--- config.mk ---
export PLATFORM = ihp-sg13g2
export DESIGN_NAME = uart_rx_frame
export DESIGN_NICKNAME = d
export VERILOG_FILES = /design/src/rtl/uart_rx_frame.sv
export SDC_FILE = /design/constraint.sdc
export NUM_CORES = 1
export LEC_CHECK = 0
export ABC_AREA = 0
export BUFFER_PORTS_ARGS = -buffer_cell sg13g2_buf_2
export CORE_MARGIN = 20
export CORE_UTILIZATION = 40
export DETAILED_ROUTE_END_ITERATION = 12
export PLACE_DENSITY = 0.66
export SKIP_LAST_GASP = 1
export SYNTH_ARGS = -nofsm -noshare
export SYNTH_HDL_FRONTEND = slang
export SYNTH_SLANG_ARGS = --single-unit
--- constraint.sdc ---
create_clock -name clk -period 1.5 [get_ports clk]
set_clock_uncertainty 0.2 [all_clocks]
set_input_delay 0.075 -clock clk [delete_from_list [all_inputs] [get_ports clk]]
set_output_delay 0.075 -clock clk [all_outputs]
set_load 0.005 [all_outputs]
--- src/rtl/uart_rx_frame.sv ---
// UART receive framer: 2-flop sync, 3-tap mid-bit majority, parity/stop checks.
// Good bytes land in a valid/ready output register; errors are 1-cycle pulses.
module uart_rx_frame #(
  parameter int CLK_HZ     = 50_000_000,
  parameter int BAUD       = 115200,
  parameter int DATA_BITS  = 8,
  parameter int PARITY_EN  = 1,
  parameter int PARITY_ODD = 0
) (
  input  logic                 clk,
  input  logic                 rst_n,
  input  logic                 rx,
  output logic [DATA_BITS-1:0] rx_data,
  output logic                 rx_vld,
  input  logic                 rx_rdy,
  output logic                 par_err,
  output logic                 frm_err,
  output logic                 ovr_err,
  output logic                 busy
);

  localparam int CPB  = CLK_HZ / BAUD;
  localparam int HALF = CPB / 2;
  localparam int CW   = $clog2(CPB);
  localparam int IW   = $clog2(DATA_BITS + 1);

  localparam logic [CW-1:0] T_LO   = CW'(HALF - 1);
  localparam logic [CW-1:0] T_MID  = CW'(HALF);
  localparam logic [CW-1:0] T_HI   = CW'(HALF + 1);
  localparam logic [CW-1:0] T_END  = CW'(CPB - 1);
  localparam logic [CW-1:0] T_QUAL = CW'(3);
  localparam logic [IW-1:0] I_LAST = IW'(DATA_BITS - 1);
  localparam logic          P_ODD  = 1'(PARITY_ODD);

  typedef enum logic [2:0] {
    S_WAIT,
    S_IDLE,
    S_START,
    S_DATA,
    S_PAR,
    S_STOP
  } state_e;

  state_e               state_q, state_d;
  logic [1:0]           sync_q;
  logic [CW-1:0]        cnt_q, cnt_d;
  logic [IW-1:0]        idx_q, idx_d;
  logic [DATA_BITS-1:0] shift_q, shift_d;
  logic                 t0_q, t0_d;
  logic                 t1_q, t1_d;
  logic                 par_bad_q, par_bad_d;
  logic                 dlv_q;
  logic [DATA_BITS-1:0] rx_data_q;
  logic                 rx_vld_q;
  logic                 par_err_q, frm_err_q, ovr_err_q;
  logic                 frm_set, par_set, dlv_set;

  logic rxs, maj, at_hi, at_end;

  assign rxs    = sync_q[1];
  assign maj    = (t0_q & t1_q) | (t0_q & rxs) | (t1_q & rxs);
  assign at_hi  = (cnt_q == T_HI);
  assign at_end = (cnt_q == T_END);

  always_ff @(posedge clk or negedge rst_n) begin
    if (!rst_n) begin
      sync_q <= 2'b11;
    end else begin
      sync_q <= {sync_q[0], rx};
    end
  end

  always_ff @(posedge clk or negedge rst_n) begin
    if (!rst_n) begin
      state_q <= S_WAIT;
    end else begin
      state_q <= state_d;
    end
  end

  always_comb begin
    state_d = state_q;
    unique case (state_q)
      S_WAIT:  if (rxs && cnt_q == T_QUAL) state_d = S_IDLE;
      S_IDLE:  if (!rxs) state_d = S_START;
      S_START: begin
        if (at_hi && maj)  state_d = S_IDLE;
        else if (at_end)   state_d = S_DATA;
      end
      S_DATA: begin
        if (at_end && idx_q == I_LAST)
          state_d = (PARITY_EN != 0) ? S_PAR : S_STOP;
      end
      S_PAR:   if (at_end) state_d = S_STOP;
      S_STOP:  if (at_hi) state_d = maj ? S_IDLE : S_WAIT;
      default: state_d = S_WAIT;
    endcase
  end

  always_comb begin
    cnt_d     = at_end ? '0 : cnt_q + 1'b1;
    idx_d     = idx_q;
    shift_d   = shift_q;
    t0_d      = (cnt_q == T_LO)  ? rxs : t0_q;
    t1_d      = (cnt_q == T_MID) ? rxs : t1_q;
    par_bad_d = par_bad_q;
    frm_set   = 1'b0;
    par_set   = 1'b0;
    dlv_set   = 1'b0;
    busy      = (state_q != S_IDLE);
    unique case (state_q)
      // the line must read high for several real samples before idling,
      // so reset-valued sync flops cannot fake an idle line
      S_WAIT: if (!rxs) cnt_d = '0;
      S_IDLE: begin
        cnt_d     = '0;
        idx_d     = '0;
        par_bad_d = 1'b0;
      end
      S_START: ;
      S_DATA: begin
        if (at_hi)  shift_d = {maj, shift_q[DATA_BITS-1:1]};
        if (at_end) idx_d   = idx_q + 1'b1;
      end
      S_PAR: if (at_hi) par_bad_d = ((maj ^ (^shift_q)) != P_ODD);
      S_STOP: begin
        if (at_hi) begin
          if (!maj)           frm_set = 1'b1;
          else if (par_bad_q) par_set = 1'b1;
          else                dlv_set = 1'b1;
        end
      end
      default: ;
    endcase
  end

  always_ff @(posedge clk or negedge rst_n) begin
    if (!rst_n) begin
      cnt_q     <= '0;
      idx_q     <= '0;
      shift_q   <= '0;
      t0_q      <= 1'b1;
      t1_q      <= 1'b1;
      par_bad_q <= 1'b0;
    end else begin
      cnt_q     <= cnt_d;
      idx_q     <= idx_d;
      shift_q   <= shift_d;
      t0_q      <= t0_d;
      t1_q      <= t1_d;
      par_bad_q <= par_bad_d;
    end
  end

  always_ff @(posedge clk or negedge rst_n) begin
    if (!rst_n) begin
      dlv_q     <= 1'b0;
      rx_data_q <= '0;
      rx_vld_q  <= 1'b0;
      par_err_q <= 1'b0;
      frm_err_q <= 1'b0;
      ovr_err_q <= 1'b0;
    end else begin
      dlv_q     <= dlv_set;
      par_err_q <= par_set;
      frm_err_q <= frm_set;
      ovr_err_q <= dlv_q & rx_vld_q & ~rx_rdy;
      // a fresh byte wins over a same-cycle consume
      if (dlv_q && (!rx_vld_q || rx_rdy)) begin
        rx_data_q <= shift_q;
        rx_vld_q  <= 1'b1;
      end else if (rx_vld_q && rx_rdy) begin
        rx_vld_q  <= 1'b0;
      end
    end
  end

  assign rx_data = rx_data_q;
  assign rx_vld  = rx_vld_q;
  assign par_err = par_err_q;
  assign frm_err = frm_err_q;
  assign ovr_err = ovr_err_q;

endmodule

==> flow_summary.yaml, run 1 <==
sta:
  finalSetupTns_ps: 0
  hold_viol: 1
  setup_viol: 0
  rsz0062_at_grt: "false"
  relSlewSlack: 0.876
  finalCritPeriodShare: 0.901
  drv_fanout: 0
  maxSlewViolCount: 0
  min_period_ps: 1350
  worst-slew-pin-transition_ps: 311
  max_freq_mhz: 740
  holdWs_ps: -1.04
synthesis:
  avgSynthCellArea_um2: 18.8
  yosysUniqueCellTypes: 28
  ys_ff_latch: 42
  synth_flop_cell: "dfrbpq_1"
  yosysSeqAreaShare: 0.546
  synth_area_leaders: "dfrbpq_1 55%, mux2_1 9.2%, xnor2_1 4.6%"
  ys_top_cells_by_count: "42 x dfrbpq_1, 23 x nor2_1, 19 x mux2_1"
  synthCells: 200
  yosysTopAreaCellShare: 0.546
  synth_nets: 204
  synth.cell_area_mm2: 0.00377
  yosys_warnings: 1
  yosysMostFrequentCell: "dfrbpq_1"
  synth_area_leader_cell: "dfrbpq_1"
setup_path:
  crit_slowest_cell: "or4_1"
  reg2reg_slack_ps: 150
  path_cells: "nand2b_1, or4_1, or4_1, and2_1, o21ai_1"
  cp_max_fo: 8
  rr_worst_depth: 5
  crit_type: "reg2reg"
  critical_path.most_common_cell: "or4_1"
  path_delay_family: "simple AND/OR/NAND/NOR gates"
  reg2reg_from: "cnt_q[1]$_DFF_PN0_"
  required_ps: 1400
  cp-end-kind: "flop"
  critPathMaxStageDelay_ps: 280
  cp_num_buf_inv: 0
  crit_arrival_ps: 1260
  r2r-end: "idx_q[2]$_DFFE_PN0P_"
  startpoint_type: "flop"
grt:
  grt_pass1_vias: 1503
  grt_max_degree: 9
  grt_pass1_wl_mm: 8.75
  antenna_found_initial: 0
  overflow: 0
  grt_usage: 0.0409
cts:
  root_buffer: "buf_4"
  clk_latency_ps: 230
  clockBufferDepth: 2
  cts_resized: 0
  clkTransAtPathRegs_ps: 50
  clkSinkCount: 42
  cts-htree-levels: 3
  tritoncts: "built"
  cts_buffers: 9
place:
  port_buffers: 16
  dpl.hpwl_mm: 3.91
  gp_congestion: 0.481
detailed_routing:
  drc_errors: 0
  wl_mm: 5.33
  routed_via_density: 5.85
  drt_iter0_drc: 75
  wl_per_cell_um: 21.8
  first_pass_iters: 4
  ant_nets: 0
  num_vias: 1434
floorplan:
  fp.dieArea_mm2: 0.0188
  core_mm2: 0.00875
  die_w_um: 137
  std_cell_rows: 24
  ios: 17
  tap_cells: 0
  start_util: 0.430
  die_height_um: 137
min_path:
  min_path_cells: 0
  worstHoldStart: "sync_q[0]$_DFF_PN1_"
  worstHoldPathType: "reg2reg"
  holdPathEnd: "sync_q[1]$_DFF_PN1_"
cells_and_area:
  register_area_mm2: 0.00206
  multi_input_area_mm2: 0.00156
  num-fill-cells: 533
  drive_above_1_share: 0.135
  fin_util: 0.476
  fin_nets: 245
  n_antenna_cell: 0
  area_delta_synth_final_pct: 10.6
power_and_ir_drop:
  power.total_mw: 2.41
  vdd_drop_max_mv: 3.84
  power_density_mw_per_mm2: 579
  cellLeakagePower_nw: 301
status:
  failed_checks: "negative hold slack"
  status: "complete, but fails checks"
run:
  drv_cap: 0
## cells by family after synthesis
kind of cell | share of synthesized area
DFF | 0.546
buffers and inverters | 0.0390
and+or+nand+nor | 0.206
AOI/OAI and AO/OA | 0.0597
xor gates and xnor gates | 0.0578
muxes | 0.0915
## through the flow
step | hold slack [ps] | instance area, µm² | setup slack [ps] | cells
6_report | -1.04 | 4170 | 149 | 245
5_1_grt | 6.99 | 4170 | 38.5 | 245
4_1_cts | 1.36 | 4170 | 143 | 245
3_5_place_dp | -15.8 | 3950 | 164 | 227
3_3_place_gp | -15.0 | 3950 | 154 | 227
2_1_floorplan | -74.2 | 3770 | 257 | 200
## state kept, by name (all words and copies together) (netlist names)
name       cells
cnt_q          9
dlv_q          1
frm_err        1
idx_q          4
ovr_err        1
par_bad_q      1
par_err        1
rx_data        8
rx_vld         1
shift_q        8
state_q        3
sync_q         2
t0_q           1
t1_q           1
## area by class of cell
| cell class | count | share of cell area |
|---|---|---|
| clock buffers | 9 | 0.0314 |
| clock inverters | 6 | 0.00784 |
| inverters | 12 | 0.0157 |
| multi-input cells | 141 | 0.375 |
| flip-flops and latches | 42 | 0.494 |
| repair buffers | 35 | 0.0762 |
## worst max path at each step
stage | slack [ps] | cells past startpoint | start | to
floorplan | 260 | 5 | cnt_q[2]$_DFF_PN0_ | idx_q[2]$_DFFE_PN0P_
global placement | 150 | 6 | cnt_q[2]$_DFF_PN0_ | state_q[1]$_DFFE_PN0P_
detailed placement | 160 | 5 | cnt_q[5]$_DFF_PN0_ | shift_q[1]$_DFFE_PN0P_
CTS | 140 | 5 | cnt_q[1]$_DFF_PN0_ | shift_q[1]$_DFFE_PN0P_
global route | 40 | 5 | cnt_q[1]$_DFF_PN0_ | shift_q[5]$_DFFE_PN0P_
finish | 150 | 5 | cnt_q[1]$_DFF_PN0_ | idx_q[2]$_DFFE_PN0P_
## report_power, final
group	internal, mW	switching (mW)	total [mW]
clock network	0.232	0.258	0.491
logic	0.110	0.152	0.262
registers	1.60	0.0555	1.66
## placed cells by master (no fill, tap or decap)
cell           count
and2_1             4
xnor2_1           12
nor4_1             2
buf_4              9
or3_1              2
nand2_1           13
buf_2             20
nor4_2             1
nand3b_1           1
dfrbpq_1          42
inv_1             18
nand4_1            4
mux2_1            19
nor3_2             1
or4_1              4
nand2b_2           2
nor3_1            10
nor2b_1            1
and3_1             1
dlygate4sd3_1      3
a22oi_1            1
a21oi_1            6
nand2b_1           2
nand3_1            9
buf_1             12
or2_1              4
nor2_1            23
xor2_1             3
a21o_1             4
o21ai_1           12
## what timing repair did
| item | in CTS | in global routing |
|---|---|---|
| endpoints found under the hold margin | 8 | 0 |
| setup buffers | 0 | 0 |
| hold buffers | 3 | 0 |
## routing by layer
| metal | track usage | wire length (µm) |
|---|---|---|
| Metal5 | 0 | 0 |
| Metal4 | 0 | 82 |
| Metal3 | 0.0679 | 2370 |
| Metal2 | 0.0996 | 2880 |
## worst reg2reg max path: stages (launching register included)
cell and delay [ps]:
dfrbpq_1 240, nand2b_1 180, or4_1 280, or4_1 180, and2_1 80, o21ai_1 70
(Power assumes the default switching activity.)
==> run 2, diff against run 1 <==
--- a/config.mk
+++ b/config.mk
@@ -8,9 +8,9 @@
 export ABC_AREA = 0
 export BUFFER_PORTS_ARGS = -buffer_cell sg13g2_buf_2
 export CORE_MARGIN = 20
-export CORE_UTILIZATION = 40
+export CORE_UTILIZATION = 50
 export DETAILED_ROUTE_END_ITERATION = 12
-export PLACE_DENSITY = 0.66
+export PLACE_DENSITY = 0.79
 export SKIP_LAST_GASP = 1
 export SYNTH_ARGS = -nofsm -noshare
 export SYNTH_HDL_FRONTEND = slang
==> run 2 against run 1 <==
  * The flow still finishes with violations (negative hold slack)
  * Largest cell class unchanged
  * Core utilization increased by 10 points
  * Cell count shrank 0.41%
  * Sequential share of layout area rose by 0.13 points
  * Critical path type unchanged
  * Clock-buffer cell count unchanged
  * Fmax decreased by 1.4%
  * Via count is 3.1% higher
==> flow_summary.yaml, run 2 (synthesized netlist as in run 1, its figures left out) <==
grt:
  antenna_found_initial: 0
  grt_usage: 0.0495
  overflow: 0
  grt_pass1_vias: 1503
  grt_pass1_wl_mm: 8.89
  grt_max_degree: 9
sta:
  maxSlewViolCount: 0
  finalCritPeriodShare: 0.914
  rsz0062_at_grt: "false"
  holdWs_ps: -1.77
  relSlewSlack: 0.886
  min_period_ps: 1370
  hold_viol: 1
  finalSetupTns_ps: 0
  max_freq_mhz: 730
  worst-slew-pin-transition_ps: 287
  setup_viol: 0
  drv_fanout: 0
floorplan:
  fp.dieArea_mm2: 0.0161
  die_height_um: 127
  tap_cells: 0
  start_util: 0.524
  ios: 17
  core_mm2: 0.00719
  std_cell_rows: 22
  die_w_um: 127
setup_path:
  crit_arrival_ps: 1270
  reg2reg_from: "cnt_q[1]$_DFF_PN0_"
  r2r-end: "idx_q[2]$_DFFE_PN0P_"
  cp-end-kind: "flop"
  required_ps: 1390
  endpoint: "idx_q[2]$_DFFE_PN0P_"
  rr_worst_depth: 5
  cp_max_fo: 8
  startpoint_type: "flop"
  worstSetupStartpoint: "cnt_q[1]$_DFF_PN0_"
  crit_type: "reg2reg"
  reg2reg_slack_ps: 130
detailed_routing:
  wl_metal2_mm: 2.96
  ant_nets: 0
  wl_per_cell_um: 21.5
  routed_via_density: 6.06
  routed-wl-metal3_mm: 2.21
  first_pass_iters: 4
  num_vias: 1479
  wl_mm: 5.25
  drc_errors: 0
  route.metal4.wl_um: 93
  drt_iter0_drc: 87
place:
  gp_congestion: 0.471
  port_buffers: 16
  dp_cells: 226
  dpl.hpwl_mm: 4.01
  place_area_mm2: 0.00394
cells_and_area:
  fin_util: 0.578
  area_delta_synth_final_pct: 10.3
  final_area_mm2: 0.00415
  top_register: "cnt_q"
  fin_nets: 244
  final_cell_mix: "42 x dfrbpq_1, 23 x nor2_1, 19 x mux2_1, 18 x inv_1, 18 x buf_2"
  drive_above_1_share: 0.127
  largest_register_ffs: 9
  final_common_cell: "dfrbpq_1"
  instances_no_fill: 244
  n_antenna_cell: 0
status:
  failed_checks: "negative hold slack"
  status: "complete, but fails checks"
power_and_ir_drop:
  switching_share: 0.191
  pwr-share-comb: 0.110
  vdd_drop_max_mv: 12.1
  p_int_mw: 1.94
  p_seq_frac: 0.692
  clockPowerShare: 0.198
  power_density_mw_per_mm2: 578
  power_switching_mw: 0.458
  cellLeakagePower_nw: 206
cts:
  cts-htree-levels: 3
  root_buffer: "buf_4"
  cts_buffers: 9
  tritoncts: "built"
  clk_latency_ps: 230
  clockBufferDepth: 2
  clkTransAtPathRegs_ps: 40
  clkSinkCount: 42
min_path:
  worstHoldPathType: "reg2reg"
run:
  drv_cap: 0
==> run 2: metal layers <==
layer | vias to the layer above | global-route usage | share of wire
Metal4 | 0 | 0 | 0.018
Metal3 | 19 | 0.0736 | 0.42
Metal1 | 802 | - | -
Metal5 | - | 0 | 0
Metal2 | 658 | 0.132 | 0.56
==> run 2: worst max-delay path, cell delays in order, from the launching register on <==
cell and delay, ps:
dfrbpq_1 250, nand2b_1 180, or4_1 280, or4_1 180
and2_1 80, o21ai_1 80
==> run 2: stage by stage <==
stage / hold slack [ps] / total power, mW / setup slack [ps]
6_report: -1.77 / 2.40 / 130
5_1_grt: 5.88 / 2.50 / 33.0
4_1_cts: 0.718 / 2.43 / 124
3_5_place_dp: -14.6 / 1.94 / 139
3_3_place_gp: -15.9 / 1.93 / 160
2_1_floorplan: -74.2 / 1.88 / 257
==> run 2: area by class of cell <==
cell class	count	area, µm²
inverters	12	65.3
multi-input cells	141	1560
clock buffers	9	131
flip-flops and latches	42	2060
clock inverters	6	32.7
fillers	394	3030
repair buffers	34	307
==> run 2: worst min-delay path by stage <==
stage | start | end | slack, ps | cells after the start
finish | sync_q[0]$_DFF_PN1_ | sync_q[1]$_DFF_PN1_ | -2 | 0
global route | sync_q[0]$_DFF_PN1_ | sync_q[1]$_DFF_PN1_ | 6 | 0
floorplan | rx | sync_q[0]$_DFF_PN1_ | -70 | 1
global placement | rx | sync_q[0]$_DFF_PN1_ | -20 | 2
detailed placement | rx | sync_q[0]$_DFF_PN1_ | -10 | 2
CTS | sync_q[0]$_DFF_PN1_ | sync_q[1]$_DFF_PN1_ | 0.7 | 0
==> run 2: power by group through the flow <==
stage / sequential [mW] / clock (mW) / combinational [mW]
finish: 1.66 / 0.477 / 0.264
global route: 1.67 / 0.537 / 0.297
CTS: 1.66 / 0.497 / 0.268
detailed placement: 1.68 / 0 / 0.261
global placement: 1.67 / 0 / 0.255
floorplan: 1.66 / 0 / 0.223
==> run 2: what timing repair did <==
item                                   4_1_cts  5_1_grt
gates resized for setup                      0        0
endpoints found under the hold margin        8        0
setup buffers                                0        0
hold buffers                                 3        0
==> run 3, diff against run 2 <==
--- a/config.mk
+++ b/config.mk
@@ -8,9 +8,9 @@
 export ABC_AREA = 0
 export BUFFER_PORTS_ARGS = -buffer_cell sg13g2_buf_2
 export CORE_MARGIN = 20
-export CORE_UTILIZATION = 50
+export CORE_UTILIZATION = 63
 export DETAILED_ROUTE_END_ITERATION = 12
-export PLACE_DENSITY = 0.79
+export PLACE_DENSITY = 0.94
 export SKIP_LAST_GASP = 1
 export SYNTH_ARGS = -nofsm -noshare
 export SYNTH_HDL_FRONTEND = slang
==> constraint.sdc (replaced) <==
create_clock -name clk -period 1.7 [get_ports clk]
set_clock_uncertainty 0.2 [all_clocks]
set_input_delay 0.085 -clock clk [delete_from_list [all_inputs] [get_ports clk]]
set_output_delay 0.085 -clock clk [all_outputs]
set_load 0.005 [all_outputs]
==> run 3 against run 2 <==
  * Combinational power decreased by 10%
  * The run now ends clean
  * Critical path type unchanged
  * Setup slack improved by 45 ps
  * Non-clock buffer count decreased by 3
  * Global-route usage increased by 0.99 points
==> flow_summary.yaml, run 3 (synthesized netlist as in run 1, its figures left out) <==
power_and_ir_drop:
  clockPowerShare: 0.203
  power_density_mw_per_mm2: 515
  power_switching_mw: 0.417
  p_seq_frac: 0.686
  p_int_mw: 1.72
  pwr-share-comb: 0.111
  vdd_drop_max_mv: 3.69
  cellLeakagePower_nw: 110
  switching_share: 0.196
floorplan:
  tap_cells: 0
  die_w_um: 117
  core_mm2: 0.00552
  start_util: 0.683
  ios: 17
  std_cell_rows: 19
  die_height_um: 117
  fp.dieArea_mm2: 0.0138
cts:
  tritoncts: "built"
  cts_buffers: 9
  root_buffer: "buf_4"
  cts_resized: 0
  clkTransAtPathRegs_ps: 50
  holdBufCountCts: 4
  clk_latency_ps: 230
  postCtsSetupRepairBufs: 0
  cts-htree-levels: 3
  clockBufferDepth: 2
  clkSinkCount: 42
setup_path:
  required_ps: 1600
  crit_type: "reg2reg"
  cp-end-kind: "flop"
  crit_arrival_ps: 1430
  reg2reg_slack_ps: 170
  cp_max_fo: 8
  reg2reg_from: "cnt_q[2]$_DFF_PN0_"
  r2r-end: "shift_q[6]$_DFFE_PN0P_"
  startpoint_type: "flop"
  rr_worst_depth: 5
grt:
  grt_pass1_vias: 1493
  grt_max_degree: 9
  grt_usage: 0.0593
  grt_pass1_wl_mm: 9.12
  overflow: 0
  antenna_found_initial: 0
sta:
  rsz0062_at_grt: "false"
  setup_viol: 0
  relSlewSlack: 0.856
  hold_viol: 0
  maxSlewViolCount: 0
  worst-slew-pin-transition_ps: 361
  finalSetupTns_ps: 0
  max_freq_mhz: 656
  drv_fanout: 0
  finalCritPeriodShare: 0.897
  min_period_ps: 1530
place:
  gp_congestion: 0.488
  port_buffers: 16
  dpl.hpwl_mm: 3.96
run:
  drv_cap: 0
cells_and_area:
  n_antenna_cell: 0
  largest_register_ffs: 9
  register_area_mm2: 0.00206
  final_cell_mix: "42 x dfrbpq_1, 23 x nor2_1, 19 x mux2_1, 18 x inv_1, 16 x buf_2"
  fin_nets: 241
  top_register: "cnt_q"
  fin_util: 0.750
  multi_input_area_mm2: 0.00156
  drive_above_1_share: 0.120
  final_common_cell: "dfrbpq_1"
  area_delta_synth_final_pct: 9.87
  num-fill-cells: 225
detailed_routing:
  wl_mm: 5.58
  ant_nets: 0
  first_pass_iters: 4
  wl_per_cell_um: 23.2
  routed_via_density: 6.23
  num_vias: 1502
  drt_iter0_drc: 87
  drc_errors: 0
min_path:
  worstHoldStart: "par_bad_q$_DFFE_PN0P_"
  worstHoldPathType: "reg2reg"
  min_path_cells: 1
  holdPathEnd: "dlv_q$_DFF_PN0_"
status:
  status: "complete, no violations"
run 3: changes by cell type in the layout (fill, tap and decap cells not counted):
cell	delta
buf_1	-2
buf_2	-2
dlygate4sd3_1	+1
run 3: critical path: stages (launching register included):
cell	delay [ps]
dfrbpq_1	220
nand3b_1	240
nor4_2	180
nand3_1	180
buf_1	210
mux2_1	180
run 3: worst max path at each step:
stage                             startpoint                endpoint  slack (ps)  cells past startpoint
after floorplan           cnt_q[2]$_DFF_PN0_    idx_q[2]$_DFFE_PN0P_         460                      5
after global placement    cnt_q[0]$_DFF_PN0_    idx_q[2]$_DFFE_PN0P_         320                      6
after detailed placement  cnt_q[2]$_DFF_PN0_  shift_q[6]$_DFFE_PN0P_         260                      5
after CTS                 cnt_q[2]$_DFF_PN0_  shift_q[6]$_DFFE_PN0P_         210                      5
after global routing      cnt_q[2]$_DFF_PN0_  shift_q[6]$_DFFE_PN0P_         130                      5
final                     cnt_q[2]$_DFF_PN0_  shift_q[6]$_DFFE_PN0P_         170                      5
run 3: layout make-up:
type	instances	share of cell area
clock buffer	9	0.0316
clock inverter	6	0.00789
inverter	12	0.0158
multi-input combinational	141	0.377
sequential	42	0.497
timing repair buffer	31	0.0701
run 3: power groups by stage:
stage | Combinational (mW) | Clock (mW) | Sequential [mW]
detailed placement | 0.227 | 0 | 1.48
finish | 0.237 | 0.434 | 1.46
floorplan | 0.197 | 0 | 1.47
CTS | 0.235 | 0.438 | 1.46
global placement | 0.225 | 0 | 1.47
global route | 0.262 | 0.477 | 1.47
run 3: through the flow:
step | instance area [µm²] | std cells | hold slack (ps) | setup slack [ps] | power, mW
final | 4140 | 241 | 51.6 | 175 | 2.13
after CTS | 4140 | 241 | 57.3 | 205 | 2.14
after global routing | 4140 | 241 | 65.6 | 130 | 2.21
after floorplan | 3770 | 200 | -64.2 | 457 | 1.66
after detailed placement | 3910 | 222 | -14.5 | 257 | 1.71
after global placement | 3910 | 222 | -15.9 | 316 | 1.70
run 3: layer usage:
layer | track usage | vias to the layer above | wire, µm
Metal1 | - | 798 | -
Metal2 | 0.153 | 680 | 3040
Metal3 | 0.0918 | 24 | 2450
Metal4 | 0 | 0 | 90
Metal5 | 0 | - | 0
